**src/rtl/instruction_fetch_stage_pkg.sv**
```systemverilog
// instruction_fetch_stage_pkg: shared constants and types for the fetch stage
package instruction_fetch_stage_pkg;
  localparam int PC_W = 32;
  localparam logic [PC_W-1:0] RESET_PC = 32'h0000_0000;
  localparam logic [PC_W-1:0] NOP_WORD = 32'h0000_0000;
  typedef enum logic {FETCH, DISCARD} fetch_state_t;
endpackage

```
**src/rtl/fetch_hold_buffer.sv**
```systemverilog
// fetch_hold_buffer: one-entry slot parking a word that returns while decode is stalled
module fetch_hold_buffer
  import instruction_fetch_stage_pkg::*;
(
  input  logic            clk,
  input  logic            rst,
  input  logic            load,
  input  logic            clear,
  input  logic [PC_W-1:0] d_instr,
  input  logic [PC_W-1:0] d_pcplus4,
  output logic [PC_W-1:0] instr,
  output logic [PC_W-1:0] pcplus4,
  output logic            valid
);
  // clear beats load; payload only changes on load
  always_ff @(posedge clk or posedge rst)
    if (rst) begin
      instr   <= '0;
      pcplus4 <= '0;
      valid   <= 1'b0;
    end else if (clear) begin
      valid   <= 1'b0;
    end else if (load) begin
      instr   <= d_instr;
      pcplus4 <= d_pcplus4;
      valid   <= 1'b1;
    end
endmodule

```
**src/rtl/instruction_fetch_stage.sv**
```systemverilog
// instruction_fetch_stage: PC, variable-latency imem fetch, stall hold buffer, redirect, IF/ID register
module instruction_fetch_stage #(
  parameter logic [31:0] RESET_PC = instruction_fetch_stage_pkg::RESET_PC,
  parameter logic [31:0] NOP_WORD = instruction_fetch_stage_pkg::NOP_WORD
) (
  input  logic        Clk,
  input  logic        Reset,
  input  logic        Stall,
  input  logic        Redirect,
  input  logic [31:0] RedirectPC,
  output logic        ImemReq,
  output logic [31:0] ImemAddr,
  input  logic        ImemReady,
  input  logic [31:0] ImemRData,
  output logic [31:0] PC,
  output logic [31:0] IfIdInstr,
  output logic [31:0] IfIdPCPlus4,
  output logic        IfIdValid
);
  import instruction_fetch_stage_pkg::*;
  fetch_state_t state, state_nx;
  logic [31:0] pc_nx, pend_pc, pend_nx, pc_plus4, target, hold_instr, hold_pcplus4;
  logic hold_valid, in_flight, accept;
  assign pc_plus4  = PC + 32'd4;
  assign target    = {RedirectPC[31:2], 2'b00};
  assign in_flight = (state == DISCARD) | ~hold_valid;
  assign ImemReq   = ~Reset & in_flight;
  assign ImemAddr  = PC;
  assign accept    = (state == FETCH) & ImemReady & ~Redirect;
  fetch_hold_buffer u_hold (
    .clk       (Clk),
    .rst       (Reset),
    .load      (accept & Stall),
    .clear     (Redirect | (~Stall & hold_valid)),
    .d_instr   (ImemRData),
    .d_pcplus4 (pc_plus4),
    .instr     (hold_instr),
    .pcplus4   (hold_pcplus4),
    .valid     (hold_valid)
  );
  // a redirect with a fetch still outstanding parks its target so PC keeps addressing the in-flight word
  always_comb begin
    state_nx = state;
    pc_nx    = PC;
    pend_nx  = pend_pc;
    if (Redirect) begin
      if (ImemReady | ~in_flight) begin
        pc_nx    = target;
        state_nx = FETCH;
      end else begin
        pend_nx  = target;
        state_nx = DISCARD;
      end
    end else if (state == DISCARD) begin
      if (ImemReady) begin
        pc_nx    = pend_pc;
        state_nx = FETCH;
      end
    end else if (accept) begin
      pc_nx = pc_plus4;
    end
  end
  // fetch state, PC and parked redirect target
  always_ff @(posedge Clk or posedge Reset)
    if (Reset) begin
      state   <= FETCH;
      PC      <= RESET_PC;
      pend_pc <= '0;
    end else begin
      state   <= state_nx;
      PC      <= pc_nx;
      pend_pc <= pend_nx;
    end
  // IF/ID register: redirect/discard bubble, stall freeze, hold drain, fresh word, else bubble
  always_ff @(posedge Clk or posedge Reset)
    if (Reset) begin
      IfIdInstr   <= NOP_WORD;
      IfIdPCPlus4 <= '0;
      IfIdValid   <= 1'b0;
    end else if (Redirect | (state == DISCARD)) begin
      IfIdInstr   <= NOP_WORD;
      IfIdPCPlus4 <= '0;
      IfIdValid   <= 1'b0;
    end else if (!Stall) begin
      IfIdInstr   <= hold_valid ? hold_instr : accept ? ImemRData : NOP_WORD;
      IfIdPCPlus4 <= hold_valid ? hold_pcplus4 : accept ? pc_plus4 : '0;
      IfIdValid   <= hold_valid | accept;
    end
endmodule

```
**config.mk**
```make
export PLATFORM = asap7
export DESIGN_NAME = instruction_fetch_stage
export DESIGN_NICKNAME = d
export VERILOG_FILES = /design/src/rtl/instruction_fetch_stage_pkg.sv /design/src/rtl/fetch_hold_buffer.sv /design/src/rtl/instruction_fetch_stage.sv
export SDC_FILE = /design/constraint.sdc
export NUM_CORES = 1
export LEC_CHECK = 0
export BUFFER_PORTS_ARGS = -buffer_cell BUFx2_ASAP7_75t_R
export CAP_MARGIN = 30
export CORE_MARGIN = 1
export CORE_UTILIZATION = 55
export CORNER = WC
export DETAILED_ROUTE_END_ITERATION = 6
export GPL_TIMING_DRIVEN = 0
export HOLD_SLACK_MARGIN = 2.0
export PLACE_DENSITY = 0.78
export REMOVE_ABC_BUFFERS = 1
export SLEW_MARGIN = 25
export SYNTH_ARGS = -nofsm -noshare
export SYNTH_HDL_FRONTEND = slang
export SYNTH_SLANG_ARGS = --single-unit
```
**constraint.sdc**
```tcl
# times in ps, capacitances in fF
create_clock -name Clk -period 1380 [get_ports Clk]
set_input_delay 276 -clock Clk [delete_from_list [all_inputs] [get_ports Clk]]
set_output_delay 276 -clock Clk [all_outputs]
set_load 2 [all_outputs]
```
**asap7_excerpts/config.mk**
```make
# From asap7/config.mk (excerpt)
# The design's config.mk overrides what is set with ?=.
export DONT_USE_CELLS          = *x1p*_ASAP7* *xp*_ASAP7*
export DONT_USE_CELLS          += SDF* ICG*
export PLACE_DENSITY ?= 0.60
export MIN_ROUTING_LAYER       ?= M2
export MIN_CLK_ROUTING_LAYER   ?= M4
export MAX_ROUTING_LAYER       ?= M7
```
**asap7_excerpts/tech.lef**
```lef
# From asap7/lef/asap7_tech_1x_201209.lef (excerpt)
LAYER M1
  TYPE ROUTING ;
  DIRECTION VERTICAL ;
  PITCH 0.036 ;
  WIDTH 0.018 ;
END M1
LAYER M2
  TYPE ROUTING ;
  DIRECTION HORIZONTAL ;
  WIDTH 0.018 ;
  PITCH 0.045 0.036 ;
END M2
LAYER M3
  TYPE ROUTING ;
  DIRECTION VERTICAL ;
  PITCH 0.036 ;
  WIDTH 0.018 ;
END M3
LAYER M4
  TYPE ROUTING ;
  DIRECTION HORIZONTAL ;
  PITCH 0.048 ;
  WIDTH 0.024 ;
END M4
LAYER M5
  TYPE ROUTING ;
  DIRECTION VERTICAL ;
  PITCH 0.048 ;
  WIDTH 0.024 ;
END M5
LAYER M6
  TYPE ROUTING ;
  DIRECTION HORIZONTAL ;
  PITCH 0.064 ;
  WIDTH 0.032 ;
END M6
LAYER M7
  TYPE ROUTING ;
  DIRECTION VERTICAL ;
  PITCH 0.064 ;
  WIDTH 0.032 ;
  TYPE ROUTING ;
  DIRECTION VERTICAL ;
END M7
# From asap7/lef/asap7sc7p5t_28_R_1x_220121a.lef (excerpt)
SITE asap7sc7p5t
  CLASS CORE ;
  SIZE 0.054 BY 0.270 ;
END asap7sc7p5t
```
**asap7_excerpts/setRC.tcl**
```tcl
# From asap7/setRC.tcl (excerpt)
# kohm/um and fF/um, for estimates until the routed wires are extracted.
set_layer_rc -layer M2 -resistance 4.62311E-02 -capacitance 1.84542E-01
set_layer_rc -layer M3 -resistance 3.63251E-02 -capacitance 1.53955E-01
set_layer_rc -layer M4 -resistance 2.03083E-02 -capacitance 1.89434E-01
set_layer_rc -layer M5 -resistance 1.93005E-02 -capacitance 1.71593E-01
set_layer_rc -layer M6 -resistance 1.18619E-02 -capacitance 1.76146E-01
set_layer_rc -layer M7 -resistance 1.25311E-02 -capacitance 1.47030E-01
set_wire_rc -signal -resistance 3.23151E-02 -capacitance 1.73323E-01
set_wire_rc -clock -resistance 5.13971E-02 -capacitance 1.44549E-01
```
**asap7_excerpts/cells.lib**
```liberty
/* Parts of the Liberty data used for synthesis and timing (excerpt, values as in the source).
   Cells: for some kinds of gate, the type with the most instances after synthesis of run 1. Some
   cells of the worst setup path after synthesis of run 1 are included. Some of that path's arcs
   have their delay table, with only the index points near the path's slews and loads. Where several
   tables fit an arc's edges, the slowest sets its delay; tables that set no delay on this path are
   left out. Units and nominal conditions, the same in each file, are given once. Everything else is
   left out. */
/* asap7/lib/NLDM/asap7sc7p5t_AO_RVT_SS_nldm_211120.lib.gz */
library (asap7sc7p5t_AO_RVT_SS_nldm_211120) {
  delay_model : table_lookup;
  capacitive_load_unit (1,ff);
  leakage_power_unit : "1pW";
  time_unit : "1ps";
  voltage_unit : "1V";
  nom_temperature : 100;
  nom_voltage : 0.63;
  operating_conditions (PVT_0P63V_100C) {
    process : 1;
    temperature : 100;
    voltage : 0.63;
  }
  lu_table_template (delay_template_7x7_x1) {
    variable_1 : input_net_transition;
    variable_2 : total_output_net_capacitance;
  }
  cell (AO21x1_ASAP7_75t_R) {
    area : 0.08748;
    leakage_power () {
      value : 1595.57;
    }
    pin (Y) {
      direction : output;
      function : "(A1 * A2) + (B)";
      max_capacitance : 46.08;
    }
    pin (A1) {
      direction : input;
      capacitance : 0.514506;
    }
    pin (A2) {
      direction : input;
      capacitance : 0.528252;
    }
    pin (B) {
      direction : input;
      capacitance : 0.529141;
    }
  }
  cell (AO22x1_ASAP7_75t_R) {
    area : 0.13122;
    pin (Y) {
      direction : output;
      function : "(A1 * A2) + (B1 * B2)";
      max_capacitance : 46.08;
      timing () {
        related_pin : "B2";
        timing_sense : positive_unate;
        timing_type : combinational;
        when : "(!A1 * A2 * B1)";
        cell_rise (delay_template_7x7_x1) {
          index_1 ("40, 80");
          index_2 ("0.72, 1.44, 2.88");
          values ( \
            "40.7423, 46.3818, 56.3882", \
            "50.1679, 56.0245, 66.2228" \
          );
        }
      }
    }
    pin (A1) {
      direction : input;
      capacitance : 0.347415;
    }
    pin (A2) {
      direction : input;
      capacitance : 0.380679;
    }
    pin (B1) {
      direction : input;
      capacitance : 0.36981;
    }
    pin (B2) {
      direction : input;
      capacitance : 0.395381;
    }
  }
}
/* asap7/lib/NLDM/asap7sc7p5t_INVBUF_RVT_SS_nldm_220122.lib.gz */
library (asap7sc7p5t_INVBUF_RVT_SS_nldm_211120) {
  lu_table_template (delay_template_7x7_x1) {
    variable_1 : input_net_transition;
    variable_2 : total_output_net_capacitance;
  }
  cell (BUFx2_ASAP7_75t_R) {
    area : 0.0729;
    leakage_power () {
      value : 1885.9;
    }
    pin (Y) {
      direction : output;
      function : "A";
      max_capacitance : 92.16;
      timing () {
        related_pin : "A";
        timing_sense : positive_unate;
        timing_type : combinational;
        cell_rise (delay_template_7x7_x1) {
          index_1 ("5, 10, 20, 40");
          index_2 ("1.44, 2.88, 5.76, 11.52");
          values ( \
            "24.4071, 29.7048, 39.3654, 58.0474", \
            "26.3042, 31.6256, 41.1868, 59.9505", \
            "29.897, 35.1704, 44.8399, 63.53", \
            "36.702, 41.9959, 51.6744, 70.2806" \
          );
        }
      }
    }
    pin (A) {
      direction : input;
      capacitance : 0.5065;
    }
  }
  cell (INVx1_ASAP7_75t_R) {
    area : 0.04374;
    leakage_power () {
      value : 707.158;
    }
    pin (Y) {
      direction : output;
      function : "!A";
      max_capacitance : 46.08;
    }
    pin (A) {
      direction : input;
      capacitance : 0.578766;
    }
  }
}
/* asap7/lib/NLDM/asap7sc7p5t_OA_RVT_SS_nldm_211120.lib.gz */
library (asap7sc7p5t_OA_RVT_SS_nldm_211120) {
  cell (OA21x2_ASAP7_75t_R) {
    area : 0.10206;
    leakage_power () {
      value : 2495.68;
    }
    pin (Y) {
      direction : output;
      function : "(A1 * B) + (A2 * B)";
      max_capacitance : 92.16;
    }
    pin (A1) {
      direction : input;
      capacitance : 0.513005;
    }
    pin (A2) {
      direction : input;
      capacitance : 0.542924;
    }
    pin (B) {
      direction : input;
      capacitance : 0.531608;
    }
  }
}
/* asap7/lib/NLDM/asap7sc7p5t_SEQ_RVT_SS_nldm_220123.lib */
library (asap7sc7p5t_SEQ_RVT_SS_nldm_220123) {
  cell (DFFASRHQNx1_ASAP7_75t_R) {
    area : 0.37908;
    leakage_power () {
      value : 4004.39;
    }
    pin (QN) {
      direction : output;
      function : "IQN";
      max_capacitance : 46.08;
    }
    pin (CLK) {
      direction : input;
      capacitance : 0.433982;
    }
    pin (D) {
      direction : input;
      capacitance : 0.527811;
    }
    pin (RESETN) {
      direction : input;
      capacitance : 0.704025;
    }
    pin (SETN) {
      direction : input;
      capacitance : 1.02641;
    }
    ff (IQN,IQNN) {
      clear : "!SETN";
      clocked_on : "CLK";
      next_state : "!D";
      preset : "!RESETN";
    }
  }
}
/* asap7/lib/NLDM/asap7sc7p5t_SIMPLE_RVT_SS_nldm_211120.lib.gz */
library (asap7sc7p5t_SIMPLE_RVT_SS_nldm_211120) {
  lu_table_template (delay_template_7x7_x1) {
    variable_1 : input_net_transition;
    variable_2 : total_output_net_capacitance;
  }
  cell (AND2x2_ASAP7_75t_R) {
    area : 0.08748;
    pin (Y) {
      direction : output;
      function : "(A * B)";
      max_capacitance : 92.16;
      timing () {
        related_pin : "B";
        timing_sense : positive_unate;
        timing_type : combinational;
        cell_rise (delay_template_7x7_x1) {
          index_1 ("40, 80");
          index_2 ("5.76, 11.52");
          values ( \
            "54.791, 73.6516", \
            "64.3634, 83.3068" \
          );
        }
      }
    }
    pin (A) {
      direction : input;
      capacitance : 0.447496;
    }
    pin (B) {
      direction : input;
      capacitance : 0.490388;
    }
  }
  cell (AND3x1_ASAP7_75t_R) {
    area : 0.08748;
    pin (Y) {
      direction : output;
      function : "(A * B * C)";
      max_capacitance : 46.08;
      timing () {
        related_pin : "C";
        timing_sense : positive_unate;
        timing_type : combinational;
        cell_rise (delay_template_7x7_x1) {
          index_1 ("40, 80");
          index_2 ("0.72, 1.44");
          values ( \
            "41.2338, 47.1267", \
            "47.3412, 53.3992" \
          );
        }
      }
    }
    pin (A) {
      direction : input;
      capacitance : 0.548668;
    }
    pin (B) {
      direction : input;
      capacitance : 0.511133;
    }
    pin (C) {
      direction : input;
      capacitance : 0.510343;
    }
  }
}
```
# After elaboration in Yosys (flattened, before gate mapping)

Index checks and enable logic that the tools add are counted.

Muxes and demuxes: 21
Reductions and logical operators: 5
Equal/unequal tests: 3
$add $sub $neg: 1
Bitwise gates (word level): 18

Operator list:

| operator                | count |
|---|---|
| $mux W32                | 13 |
| $add A32 B3 Y32 const B | 1 |
| $mux W1                 | 8 |
| $not A1 Y1              | 8 |
| $and A1 B1 Y1           | 5 |
| $or A1 B1 Y1            | 5 |
| $ne A2 B1 Y1 const B    | 2 |
| $reduce_and A2 Y1       | 2 |
| $ne A3 B3 Y1 const B    | 1 |
| $reduce_and A3 Y1       | 1 |
| $reduce_bool A3 Y1      | 1 |
| $reduce_bool A2 Y1      | 1 |

Output and inout bits: 130
Bits in registers: 193
Bits of input ports: 69
Logic and storage cells: 57

# Longest topological paths before layout

Gate-level depths: netlist of run 1.

Depth in word-level cells: 7
Gate-level depth with buffers: 9
Gate-level depth less buffers: 6

# Hierarchy

From an unflattened synthesis of run 1, not the netlist that was laid out.

Cells, all modules: 1049
Area, all modules: 150.057 um2

Modules (own cells, without submodules):

| module                  | instances | area each (um2) | sequential area each (um2) | cells each |
|---|---|---|---|---|
| instruction_fetch_stage | 1         | 107.294         | 47.764                     | 766 |
| fetch_hold_buffer       | 1         | 42.763          | 24.640                     | 283 |

# Least setup slack after synthesis of run 1

No wires, ideal clock.

Kind: in2reg
From: in ImemReady
To: reg IfIdPCPlus4[10]
Data arrival time: 589.2 ps
Library setup time: 35.3 ps
Path slack: 755.5 ps
Path buffers: 3
Cell stages on the path: 7
Cells stage by stage: BUFx2 -> AND2x2 -> AND3x1 -> BUFx2 -> BUFx2 -> AO22x1 -> AO22x1

Word-level cells in the longest chain between the ends: 6

RTL lines:

| item                       | line                          | text |
|---|---|---|
| from (decl)                | instruction_fetch_stage.sv:13 | `input logic ImemReady,` |
| $and A1 B1 Y1 (2 in a row) | instruction_fetch_stage.sv:29 | `assign accept = (state == FETCH) & ImemReady & ~Redirect;` |
| $mux W32 (2 in a row)      | instruction_fetch_stage.sv:86 | `IfIdPCPlus4 <= hold_valid ? hold_pcplus4 : accept ? pc_plus4 : '0;` |
| $mux W32                   | instruction_fetch_stage.sv:84 | `end else if (!Stall) begin` |
| $mux W32                   | instruction_fetch_stage.sv:80 | `end else if (Redirect \| (state == DISCARD)) begin` |
| to (signal assigned)       | instruction_fetch_stage.sv:86 |  |
| to (decl)                  | instruction_fetch_stage.sv:17 | `output logic [31:0] IfIdPCPlus4,` |

Every way passes these cells. The select of a mux whose other input is x is not followed.
A chain may end at the register's enable or synchronous reset.

# Final worst setup path of run 1

From: in Redirect
To: reg IfIdInstr[11]

Word-level cells in the longest chain between the ends: 6
Elaborated cells between the ends (all ways): 8
Those cells by class: 1 x eq/ne; 4 x mux; 3 x bitwise

RTL lines:

| item                  | line                          | text |
|---|---|---|
| from (decl)           | instruction_fetch_stage.sv:9  | `input logic Redirect,` |
| $not A1 Y1            | instruction_fetch_stage.sv:29 |  |
| $and A1 B1 Y1         | instruction_fetch_stage.sv:29 |  |
| $mux W32 (2 in a row) | instruction_fetch_stage.sv:85 | `IfIdInstr <= hold_valid ? hold_instr : accept ? ImemRData : NOP_WORD;` |
| $mux W32              | instruction_fetch_stage.sv:84 |  |
| $mux W32              | instruction_fetch_stage.sv:80 |  |
| to (signal assigned)  | instruction_fetch_stage.sv:85 |  |
| to (decl)             | instruction_fetch_stage.sv:16 | `output logic [31:0] IfIdInstr,` |

Several ways; a longest one is shown, not always the timed one. The select of a mux whose other input is x is not followed.

# Cells and area after synthesis of run 1, for the excerpt's cell types

Instances and area:

| library cell     | count | area of all instances (um2) |
|---|---|---|
| DFFASRHQNx1      | 187   | 70.888 |
| INVx1            | 151   | 6.605 |
| BUFx2            | 103   | 7.509 |
| AO21x1           | 82    | 7.173 |
| OA21x2           | 78    | 7.961 |
| AND2x2           | 35    | 3.062 |
| AND3x1           | 15    | 1.312 |
| AO22x1           | 8     | 1.050 |
| other types (23) | 335   | 38.768 |
| all cells        | 994   | 144.327 |

# Cell delays on the worst setup path before layout of run 1

No wires, ideal clock.

Kind: in2reg
Arrival at the input port: 276.0 ps

Arcs:

| library cell | arc     | edges        | slew at the input (ps) | load capacitance (fF) | arc delay (ps) | arrival at the output (ps) |
|---|---|---|---|---|---|---|
| BUFx2        | A to Y  | rise to rise | 0.0                    | 6.10                  | 38.7           | 314.7 |
| AND2x2       | B to Y  | rise to rise | 48.7                   | 7.67                  | 63.1           | 377.8 |
| AND3x1       | C to Y  | rise to rise | 61.6                   | 0.51                  | 42.8           | 420.5 |
| BUFx2        | A to Y  | rise to rise | 18.9                   | 4.38                  | 39.8           | 460.3 |
| BUFx2        | A to Y  | rise to rise | 36.8                   | 6.91                  | 54.3           | 514.6 |
| AO22x1       | B2 to Y | rise to rise | 54.5                   | 0.38                  | 41.5           | 556.1 |
| AO22x1       | A2 to Y | rise to rise | 16.3                   | 0.53                  | 33.1           | 589.2 |

Data arrival time: 589.2 ps
Data required time: 1344.7 ps
Path slack: 755.5 ps

==> results.md, run 1 <==
- Crit path DAT: around 880 ps
- CTS H-tree depth: 4
- Global-route wire length before repair: 4840 um
- Number of global-route vias before repair: around 9500
- Clk slew on worst S/H paths: approximately 30 ps
- # hold bufs at CTS: 0
- Required time of the critical path: approximately 1500 ps
- Max layer used: M5
- Share of layout cells above drive strength 1: between 30% and 40%
- Yosys reg bits: ~190
- Core box area: roughly 260 um2
- CTS tree: done
- Mapped Area: about 140 um2
- Final setup vio count: 0
- CP Launch Type: input port
- Die Wd: between 15 and 20 um
- Largest net degree at the start of global routing: 52
- Worst path cell trace: BUFx3 -> BUFx12f -> BUFx12f -> INVx2 -> AND2x2 -> AND3x1 -> BUFx4f -> BUFx6f -> BUFx6f -> BUFx6f -> BUFx4f -> AOI22x1 -> OAI22x1
- FP Rows: 59
- Final antenna diode count: 0
- Clk network pwr share: 31.7%
- Worst vdd ir: 0.000812 V
- Starting Density: around 56%
- Type of the worst setup path: in -> reg
- Worst-margin pin slew: about 130 ps
- Internal: 212 uW
- Vias per std cell: around 7.0
- Final WL: about 3100 um
- Psw: about 110 uW
- Worst-skew pair later-pin latency: about 130 ps
- # Post-CTS Setup Buffers: 0
- Max incr delay on CP: between 90 and 100 ps
- Dpl cell area: about 170 um2
- Routed wl M4: about 370 um
- Post_cts resized: 0
- Sw Ratio: 33.9%
- WL/cell: a little over 2 um
- Mapped Cells: approximately 990
- Most frequent cells in the layout: BUFx2, DFFASRHQNx1, TIEHIx1
- Pleak: roughly 1.8 uW
- Die Y: roughly 18 um
- Final RePlAce weighted congestion: around 0.53
- R2R depth: 12
- M3 wire length: around 1500 um
- DRC: 0
- Final nets: between 1000 and 1500
- Worst min path class: reg -> reg
- Buf/Inv on CP: 9
- Filler Cells Inserted: 1337
- RSZ-0062 raised after global routing: no
- Global Route Usage Sum: between 10% and 20%
- R2r setup slk: roughly 740 ps
- Max-Cap Viols: 0
- Total chip power: approximately 320 uW
- I/O pin cnt: approximately 200
- Post-DRT Antenna Nets: 0
- CP max-delay cell: AND3x1
- Clk sinks: approximately 190
- Num CTS Buffers: 17
- Clock Tree Buf Depth: 2
- Syn avg cell area: about 0.15 um2
- Total grt overflow: 0
- Crit path depth: 13
- Pwr Density: between 1500 and 2000 mW/mm2
- Worst setup endpoint: IfIdInstr[11]$_DFFE_PP0P_
- Drt initial violations: ~240
- Seq/Total Area, Yosys: roughly 50%
- Area Growth Syn to Fin: 24.6%
- Via count: 10500
- Crit Path Max Fanout: 23
- Wl on M2: about 1100 um
- Design Area, Final: 180 um2
- Most common cell after layout, fill and taps aside: BUFx2
- Root Buffer: BUFx4
- DR pass1 iterations: 3
- Status: complete, no violations
- Port bufs: 190
- RR Startpoint: state$_DFF_PP0_
- Fin crit period: around 800 ps
- Most common cell type on the critical path: BUFx6f
- Clock skew: between 9 and 10 ps
- Synth warnings: 1
- Die ar.: approximately 330 um2
- RR Endpoint: pend_pc[17]$_DFFE_PP0P_
- Combinational share of power: around 28%
- Post-DP HPWL: ~2400 um
- Final Hold Viols: 0
- Slew margin rel.: between 50% and 60%
- Pins Over Slew Limit: 0
- Synth unique cells: 31
- CP top delay family: buffers and inverters
- Final worst path period share: roughly 58%
- Critical path startpoint: Redirect
- Sequential group share of total power: 40.7%
- Crit end category: flop
- Fmax: roughly 1300 MHz
-- state kept, by name, indices dropped and copies added, names as in the netlist --
signal,cells
state,1
ImemAddr,30
u_hold.valid,1
IfIdValid,1
u_hold.pcplus4,30
pend_pc,30
IfIdInstr,32
IfIdPCPlus4,30
u_hold.instr,32
-- per-stage QoR --
step	utilization (%)	setup slack (ps)	hold slack (ps)	setup TNS (ps)	instances
after global routing	69.9	574	85.0	0	1494
after floorplan	-	203	79.8	0	1079
after global placement	63.0	-85.6	82.9	-13984	1387
after CTS	69.7	570	82.9	0	1492
final	69.9	583	82.5	0	1494
after detailed placement	67.3	446	83.2	0	1460
-- power by group through the flow --
stage / registers [uW] / clock network (uW) / logic (uW)
final: 131 / 103 / 89.1
after detailed placement: 134 / 0 / 88.3
after CTS: 131 / 103 / 88.8
after global placement: 135 / 0 / 82.4
after global routing: 132 / 107 / 93.5
after floorplan: 134 / 0 / 63.3
-- cell type report --
cell class	count	area, um2	area share (%)
sequential	187	70.9	39.4
multi-input combinational	547	58.8	32.7
timing repair buffer	265	25.2	14.0
tie	193	8.44	4.69
inverter	152	6.79	3.78
clock buffer	19	3.75	2.08
tap	118	3.44	1.91
clock inverter	13	2.58	1.44
-- worst reg2reg max path, stage by stage, from the launching register on --
cell	delay [ps]
DFFASRHQNx1	130
BUFx6f	51
BUFx4f	37
AND2x2	45
OR3x1	58
BUFx4f	43
BUFx4f	41
BUFx4f	41
BUFx6f	34
BUFx4f	37
BUFx4f	40
NAND2x1	20
OA21x2	35
-- how the worst min path moves through the flow --
stage | slack [ps] | cells after the start | endpoint | from
5_1_grt | 85 | 1 | IfIdInstr[14]$_DFFE_PP0P_ | IfIdInstr[14]$_DFFE_PP0P_
4_1_cts | 83 | 1 | IfIdInstr[18]$_DFFE_PP0P_ | IfIdInstr[18]$_DFFE_PP0P_
6_report | 83 | 1 | IfIdInstr[2]$_DFFE_PP0P_ | IfIdInstr[2]$_DFFE_PP0P_
3_3_place_gp | 83 | 1 | IfIdInstr[9]$_DFFE_PP0P_ | IfIdInstr[9]$_DFFE_PP0P_
3_5_place_dp | 83 | 1 | IfIdInstr[18]$_DFFE_PP0P_ | IfIdInstr[18]$_DFFE_PP0P_
2_1_floorplan | 80 | 1 | IfIdPCPlus4[2]$_DFFE_PP0P_ | IfIdPCPlus4[2]$_DFFE_PP0P_
-- cell usage after synthesis --
library cell | count | area (um2)
OR3x1 | 38 | 3.32
AO21x2 | 1 | 0.102
AOI21x1 | 13 | 1.52
OA21x2 | 78 | 7.96
AO22x1 | 8 | 1.05
TIEHIx1 | 1 | 0.0437
OR2x2 | 38 | 3.32
OR5x1 | 3 | 0.350
INVx2 | 1 | 0.0583
XNOR2x1 | 5 | 0.875
TIELOx1 | 1 | 0.0437
AO32x1 | 3 | 0.350
AOI221x1 | 3 | 0.612
INVx1 | 151 | 6.60
OR4x1 | 7 | 0.714
AO21x1 | 82 | 7.17
AO221x1 | 2 | 0.292
NAND2x1 | 44 | 3.85
OAI21x1 | 16 | 1.87
BUFx2 | 103 | 7.51
AOI211x1 | 2 | 0.350
XNOR2x2 | 15 | 2.41
OA22x2 | 4 | 0.583
AOI22x1 | 36 | 5.25
DFFASRHQNx1 | 187 | 70.9
OAI22x1 | 56 | 8.16
AND3x1 | 15 | 1.31
BUFx6f | 3 | 0.437
NOR2x1 | 26 | 2.27
AND2x2 | 35 | 3.06
OA211x2 | 17 | 1.98
-- routing by layer --
layer	vias up	global-route usage [%]
M6	0	0
M1	3805	-
M3	798	22.4
M4	105	2.65
M2	5769	28.0
M5	0	2.76
M7	-	0
-- logic make-up after synthesis --
| family | synth area share (%) |
|---|---|
| AO/OA/AOI/OAI | 25.8 |
| XOR/XNOR | 2.27 |
| buffers and inverters | 10.1 |
| flip-flops | 49.1 |
| other | 0.0606 |
| AND/OR/NAND/NOR | 12.6 |
(Power assumes the default switching activity.)
==> inputs of run 2 (changes only) <==
- ABC_AREA: not set -> 1
- PLACE_DENSITY: 0.78 -> 0.77
- clock period: 1380 -> 785 ps (I/O delays scaled with it)
==> run 2 against run 1 <==
Worst setup slack worse by 540 ps. Synthesized cell count grew 9.5%. Combinational power increased by 80%. Global-route usage is essentially flat. Register-to-register slack worse by 690 ps. Non-clock buffer count down 9. Clock skew is 0.69 ps higher. Sequential power grew 77%. Flip-flop and latch count unchanged. Sequential share of layout area is 1.2 points lower. Hold slack got worse by 34 ps.
==> results.md, run 2 <==
- Status: complete, no violations
- M3 Use GR: a little under a quarter
- Synth area leader: DFFASRHQNx1
- GR Util M4: ~3.4%
- Total chip power: about 560 uW
- Via count: approximately 11000
- Async set or reset register ratio after synthesis: 100%
- I/O pin cnt: approximately 200
- Worst min path class: in -> async
- Hold Slack: roughly 49 ps
- Final nets: 1520
- Worst-margin pin slew: approximately 210 ps
- Global-route wire length before repair: between 5000 and 6000 um
- Final RePlAce weighted congestion: 0.558
- Clk slew on worst S/H paths: 25 ps
- Final worst path period share: 94.1%
- DR pass1 iterations: 4
- Die Y: between 15 and 20 um
- Total grt overflow: 0
- Clock Tree Buf Depth: 2
- Fin crit period: around 740 ps
- Post-synth top area share: a little under half
- Final Hold Viols: 0
- Synth warnings: 1
- Grt peak-use layer: M2
- Post-DRT Antenna Nets: 0
- Pre-CTS setup slack: slightly above 50 ps
- Post-DP HPWL: 2500 um
- Port bufs: 190
- CTS tree: done
- Die ar.: 353 um2
- Top FF cell, synth: DFFASRHQNx1
- Number of global-route vias before repair: between 10000 and 15000
- Synth unique cells: 32
- Seq/Total Area, Yosys: between 40% and 50%
- Mapped Cells: 1088
- Post_cts resized: 0
- Vias per std cell: approximately 6.9
- Type of the worst setup path: reg -> reg
- Top-count cell post-synth: DFFASRHQNx1
- Mapped Area: about 160 um2
- Global Route Usage Sum: a little under an eighth
- Final WL: approximately 3200 um
- GR Util M2: between 20% and 30%
- Crit path DAT: roughly 830 ps
- Crit Path Max Fanout: 26
- Final setup vio count: 0
- Area Growth Syn to Fin: 19.6%
- Num CTS Buffers: 17
- Clock skew: ~11 ps
- CTS H-tree depth: 4
- Share of layout cells above drive strength 1: 24.5%
- Clk sinks: ~190
- Pleak: 1.80 uW
- Slew margin rel.: about a third
- Worst-skew pair later-pin latency: between 100 and 150 ps
- FP Rows: 61
- Core box area: between 200 and 300 um2
- Final antenna diode count: 0
- Worst setup margin: around 46 ps
- Root Buffer: BUFx4
- # hold bufs at CTS: 0
- # Post-CTS Setup Buffers: 0
- Syn avg cell area: 0.143 um2
- Fmax: 1350 MHz
- Die Wd: 18.8 um
- Pins Over Slew Limit: 0
- Most common cell after layout, fill and taps aside: BUFx2
- Most frequent cells in the layout: BUFx2, DFFASRHQNx1, TIEHIx1
- Worst vdd ir: 0.00167 V
- Top Registers: IfIdInstr x32, u_hold.instr x32
- Most frequent cells after synthesis: DFFASRHQNx1, NOR2x1, INVx1
- Starting Density: 56.3%
- Crit end category: flop
- CP Launch Type: flop
- DRC: 0
- Yosys reg bits: about 190
- RSZ-0062 raised after global routing: no
- Pwr Density: slightly above 3000 mW/mm2
- Largest net degree at the start of global routing: 36
- Max-Cap Viols: 0
- WL/cell: just over 2 um
- Drt initial violations: between 200 and 250
- Required time of the critical path: slightly below 900 ps
- Main area contributors after synthesis: DFFASRHQNx1, NOR2x1, AO21x1
==> run 2: cell count changes after synthesis, sizes merged, moves of 27 or more <==
cell | previous run | this run
AO22 | 8 | 71
AOI21 | 13 | 59
NAND2 | 44 | 71
NOR2 | 26 | 162
OA21 | 78 | 7
OAI21 | 16 | 62
OAI22 | 56 | 12
OR2 | 38 | 0
OR3 | 38 | 0
==> run 2: layout make-up <==
type                    instances  area [um2]
repair buffers                256        23.2
clock inverters                 9       0.758
tie cells                     193        8.44
multi-input cells             634        67.4
flip-flops and latches        187        70.9
inverters                     162        7.35
fillers                      1494        90.0
clock buffers                  23        4.14
well taps                     122        3.56
==> run 2: power by group <==
group	total (uW)	switching, uW	internal (uW)
clock network	169	80.4	88.3
registers	232	27.1	205
logic	160	86.8	71.5
==> run 2: critical path: stages (launching register included) <==
cell,delay (ps)
DFFASRHQNx1,112
BUFx4f,50
BUFx3,41
INVx3,67
NOR2x2,52
AND3x1,51
BUFx3,46
BUFx6f,35
BUFx3,40
BUFx4f,41
BUFx6f,33
BUFx3,38
BUFx4f,40
NOR2x1,17
AO21x1,26
==> run 2: metal layers <==
metal | up-vias | wire, um
M1 | 4013 | -
M2 | 6090 | 1170
M3 | 704 | 1600
M4 | 105 | 350
M5 | 0 | 104
M6 | 0 | 0
M7 | - | 0
==> run 2: logic make-up after synthesis <==
kind of cell           Yosys count  synth area share, %
AO/OA/AOI/OAI                  345                 25.1
XOR/XNOR                        21                 2.19
buffers and inverters          265                 10.9
flip-flops                     187                 45.7
other                            2               0.0564
AND/OR/NAND/NOR                268                 16.1
==> run 2: worst paths after layout <==
check / start / endpoint / slack (ps) / cells after the start
max in group asynchronous: Reset / u_hold.instr[0]$_DFFE_PP0P_ / 582 / 4
worst min register to register: IfIdPCPlus4[5]$_DFFE_PP0P_ / IfIdPCPlus4[5]$_DFFE_PP0P_ / 83 / 1
worst max register to register: state$_DFF_PP0_ / u_hold.instr[16]$_DFFE_PP0P_ / 46 / 14
worst max-delay path: state$_DFF_PP0_ / u_hold.instr[16]$_DFFE_PP0P_ / 46 / 14
min in group Clk: ImemRData[11] / u_hold.instr[11]$_DFFE_PP0P_ / 58 / 2
worst min-delay path: Reset / IfIdPCPlus4[11]$_DFFE_PP0P_ / 49 / 2
==> run 2: metrics by stage <==
step	instance area (um2)	std cells	setup TNS [ps]	utilization (%)
after floorplan	154	1176	-104899	-
after global placement	171	1488	-200528	62.2
after detailed placement	181	1554	0	65.6
after CTS	186	1586	0	67.3
after global routing	186	1586	0	67.3
final	186	1586	0	67.3
==> inputs of run 3 (changes only) <==
- PLACE_DENSITY: 0.77 -> 0.79
==> run 3 against run 2 <==
Global-route usage is 0.11 points lower. Fmax is 1.3% lower. Sequential share of layout area decreased by 0.16 points. Die area unchanged. Cell count unchanged. Register-to-register slack lost 9.6 ps. Utilization rose by 0.28 points. Clock skew is 0.80 ps lower. Flip-flop and latch count unchanged. Non-clock buffer count is the same. Wire length down 1.3%. Critical endpoint is now ImemAddr[9]$_DFFE_PP0P_. Largest cell class unchanged. Largest power group unchanged.
==> results.md, run 3 (same netlist as run 2, synthesis figures left out) <==
- Final nets: roughly 1500
- Clk slew on worst S/H paths: slightly below 30 ps
- Drt initial violations: between 200 and 300
- Internal: ~360 uW
- Num CTS Buffers: 17
- Top Registers: IfIdInstr x32, u_hold.instr x32
- Final antenna diode count: 0
- Pins Over Slew Limit: 0
- Number of global-route vias before repair: roughly 10000
- Worst setup margin: 36.7 ps
- Register area: about 70 um2
- Post_cts resized: 0
- Clk network pwr share: 30.6%
- # hold bufs at CTS: 0
- Filler Cells Inserted: roughly 1500
- Crit end category: flop
- DR pass1 iterations: 4
- Sw Ratio: 36.4%
- CTS tree: done
- Global-route wire length before repair: 5080 um
- Required time of the critical path: approximately 900 ps
- Final WL: 3180 um
- Final TNS setup: 0 ps
- Share of layout cells above drive strength 1: approximately 25%
- # Post-CTS Setup Buffers: 0
- Pwr Density: ~3000 mW/mm2
- Die Y: between 15 and 20 um
- Worst-skew pair later-pin latency: approximately 130 ps
- Largest net degree at the start of global routing: 36
- Port bufs: 190
- Global Route Usage Sum: between 10% and 20%
- Final worst path period share: about 95%
- Final RePlAce weighted congestion: 0.555
- Slew margin rel.: around 30%
- Dpl cell area: around 180 um2
- DRC: 0
- Area Growth Syn to Fin: 20.1%
- Combinational share of power: between 20% and 30%
- I/O pin cnt: ~200
- Pre-CTS setup slack: roughly 55 ps
- Die Wd: 18.8 um
- Design Area, Final: roughly 190 um2
- R2R depth: 9
- Core box area: around 280 um2
- Total grt overflow: 0
- Final setup vio count: 0
- Worst vdd ir: 0.00137 V
- Hold Slack: about 40 ps
- Worst-margin pin slew: between 200 and 250 ps
- Max-Cap Viols: 0
- Root Buffer: BUFx4
- Via count: between 10000 and 15000
- Most frequent cells in the layout: BUFx2, DFFASRHQNx1, TIEHIx1
- Routed wl M4: around 340 um
- Clock Tree Buf Depth: 2
- Die ar.: between 300 and 400 um2
- Worst min path class: in -> async
- Area of the multi-input gates: ~67 um2
- Status: complete, no violations
- Final Hold Viols: 0
- Starting Density: 56.3%
- Post-DRT Antenna Nets: 0
- CP Launch Type: flop
- Pleak: ~1.8 uW
- Most common cell after layout, fill and taps aside: BUFx2
- Post-DP HPWL: about 2500 um
- Wl on M2: between 1000 and 1500 um
- FP Rows: 61
- Vias per std cell: around 7
- Crit Path Max Fanout: 32
- Fmax: roughly 1300 MHz
- Psw: 205 uW
- M3 wire length: 1540 um
- Clock skew: about 9.8 ps
- CTS H-tree depth: 4
- Sequential group share of total power: about 40%
- Crit path DAT: between 800 and 900 ps
- R2r setup slk: 37 ps
- Type of the worst setup path: reg -> reg
- Clk sinks: around 190
- Fin crit period: between 700 and 800 ps
- RSZ-0062 raised after global routing: no
- WL/cell: between 2 and 2.5 um
-- run 3: changes by cell type in the layout (fill, tap and decap cells not counted), moves of 2 or more --
cell	previous run	this run
BUFx2	192	189
BUFx4f	25	22
CKINVDCx5p33	0	3
INVx5	0	3
BUFx6f	14	16
BUFx8	2	0
INVx3	9	7
INVx4	5	3
INVx6	1	3
INVx8	0	2
-- run 3: critical path: stages, from the launching register on --
cell and delay (ps):
DFFASRHQNx1 132, BUFx4f 56, BUFx3 39, INVx3 67, NOR2x2 49, NAND2x1 61, AND2x4 108, INVx3 105
OA21x2 56, AO22x2 39
-- run 3: path summary, 6_finish.rpt --
kind,from,to
max,state$_DFF_PP0_,ImemAddr[9]$_DFFE_PP0P_
min,Reset,IfIdPCPlus4[31]$_DFFE_PP0P_
max reg2reg,state$_DFF_PP0_,ImemAddr[9]$_DFFE_PP0P_
min reg2reg,IfIdPCPlus4[10]$_DFFE_PP0P_,IfIdPCPlus4[10]$_DFFE_PP0P_
max in group asynchronous,Reset,u_hold.instr[22]$_DFFE_PP0P_
min in group Clk,RedirectPC[4],pend_pc[4]$_DFFE_PP0P_
-- run 3: area by class of cell --
type / instances / area share (%)
clock inverters: 15 / 1.20
repair buffers: 256 / 12.5
well taps: 122 / 1.91
inverters: 162 / 3.94
flip-flops and latches: 187 / 38.0
tie cells: 193 / 4.53
multi-input cells: 634 / 36.1
clock buffers: 17 / 1.81
-- run 3: power by group through the flow --
stage | clock (uW) | sequential [uW] | combinational (uW)
4_1_cts | 174 | 232 | 159
5_1_grt | 181 | 234 | 168
6_report | 172 | 232 | 159
3_3_place_gp | 0 | 239 | 151
2_1_floorplan | 0 | 235 | 117
3_5_place_dp | 0 | 236 | 159
-- run 3: through the flow --
step | total power [uW] | util, % | cells
after global placement | 389 | 62.2 | 1488
after detailed placement | 394 | 65.6 | 1554
after CTS | 566 | 67.6 | 1586
after floorplan | 352 | - | 1176
final | 564 | 67.6 | 1586
after global routing | 583 | 67.6 | 1586
-- run 3: per-layer routing --
metal | GRT usage (%) | share of wire (%)
M2 | 27.0 | 38
M3 | 22.7 | 48
M4 | 3.19 | 11
M5 | 2.63 | 3.1
M6 | 0 | 0
M7 | 0 | 0
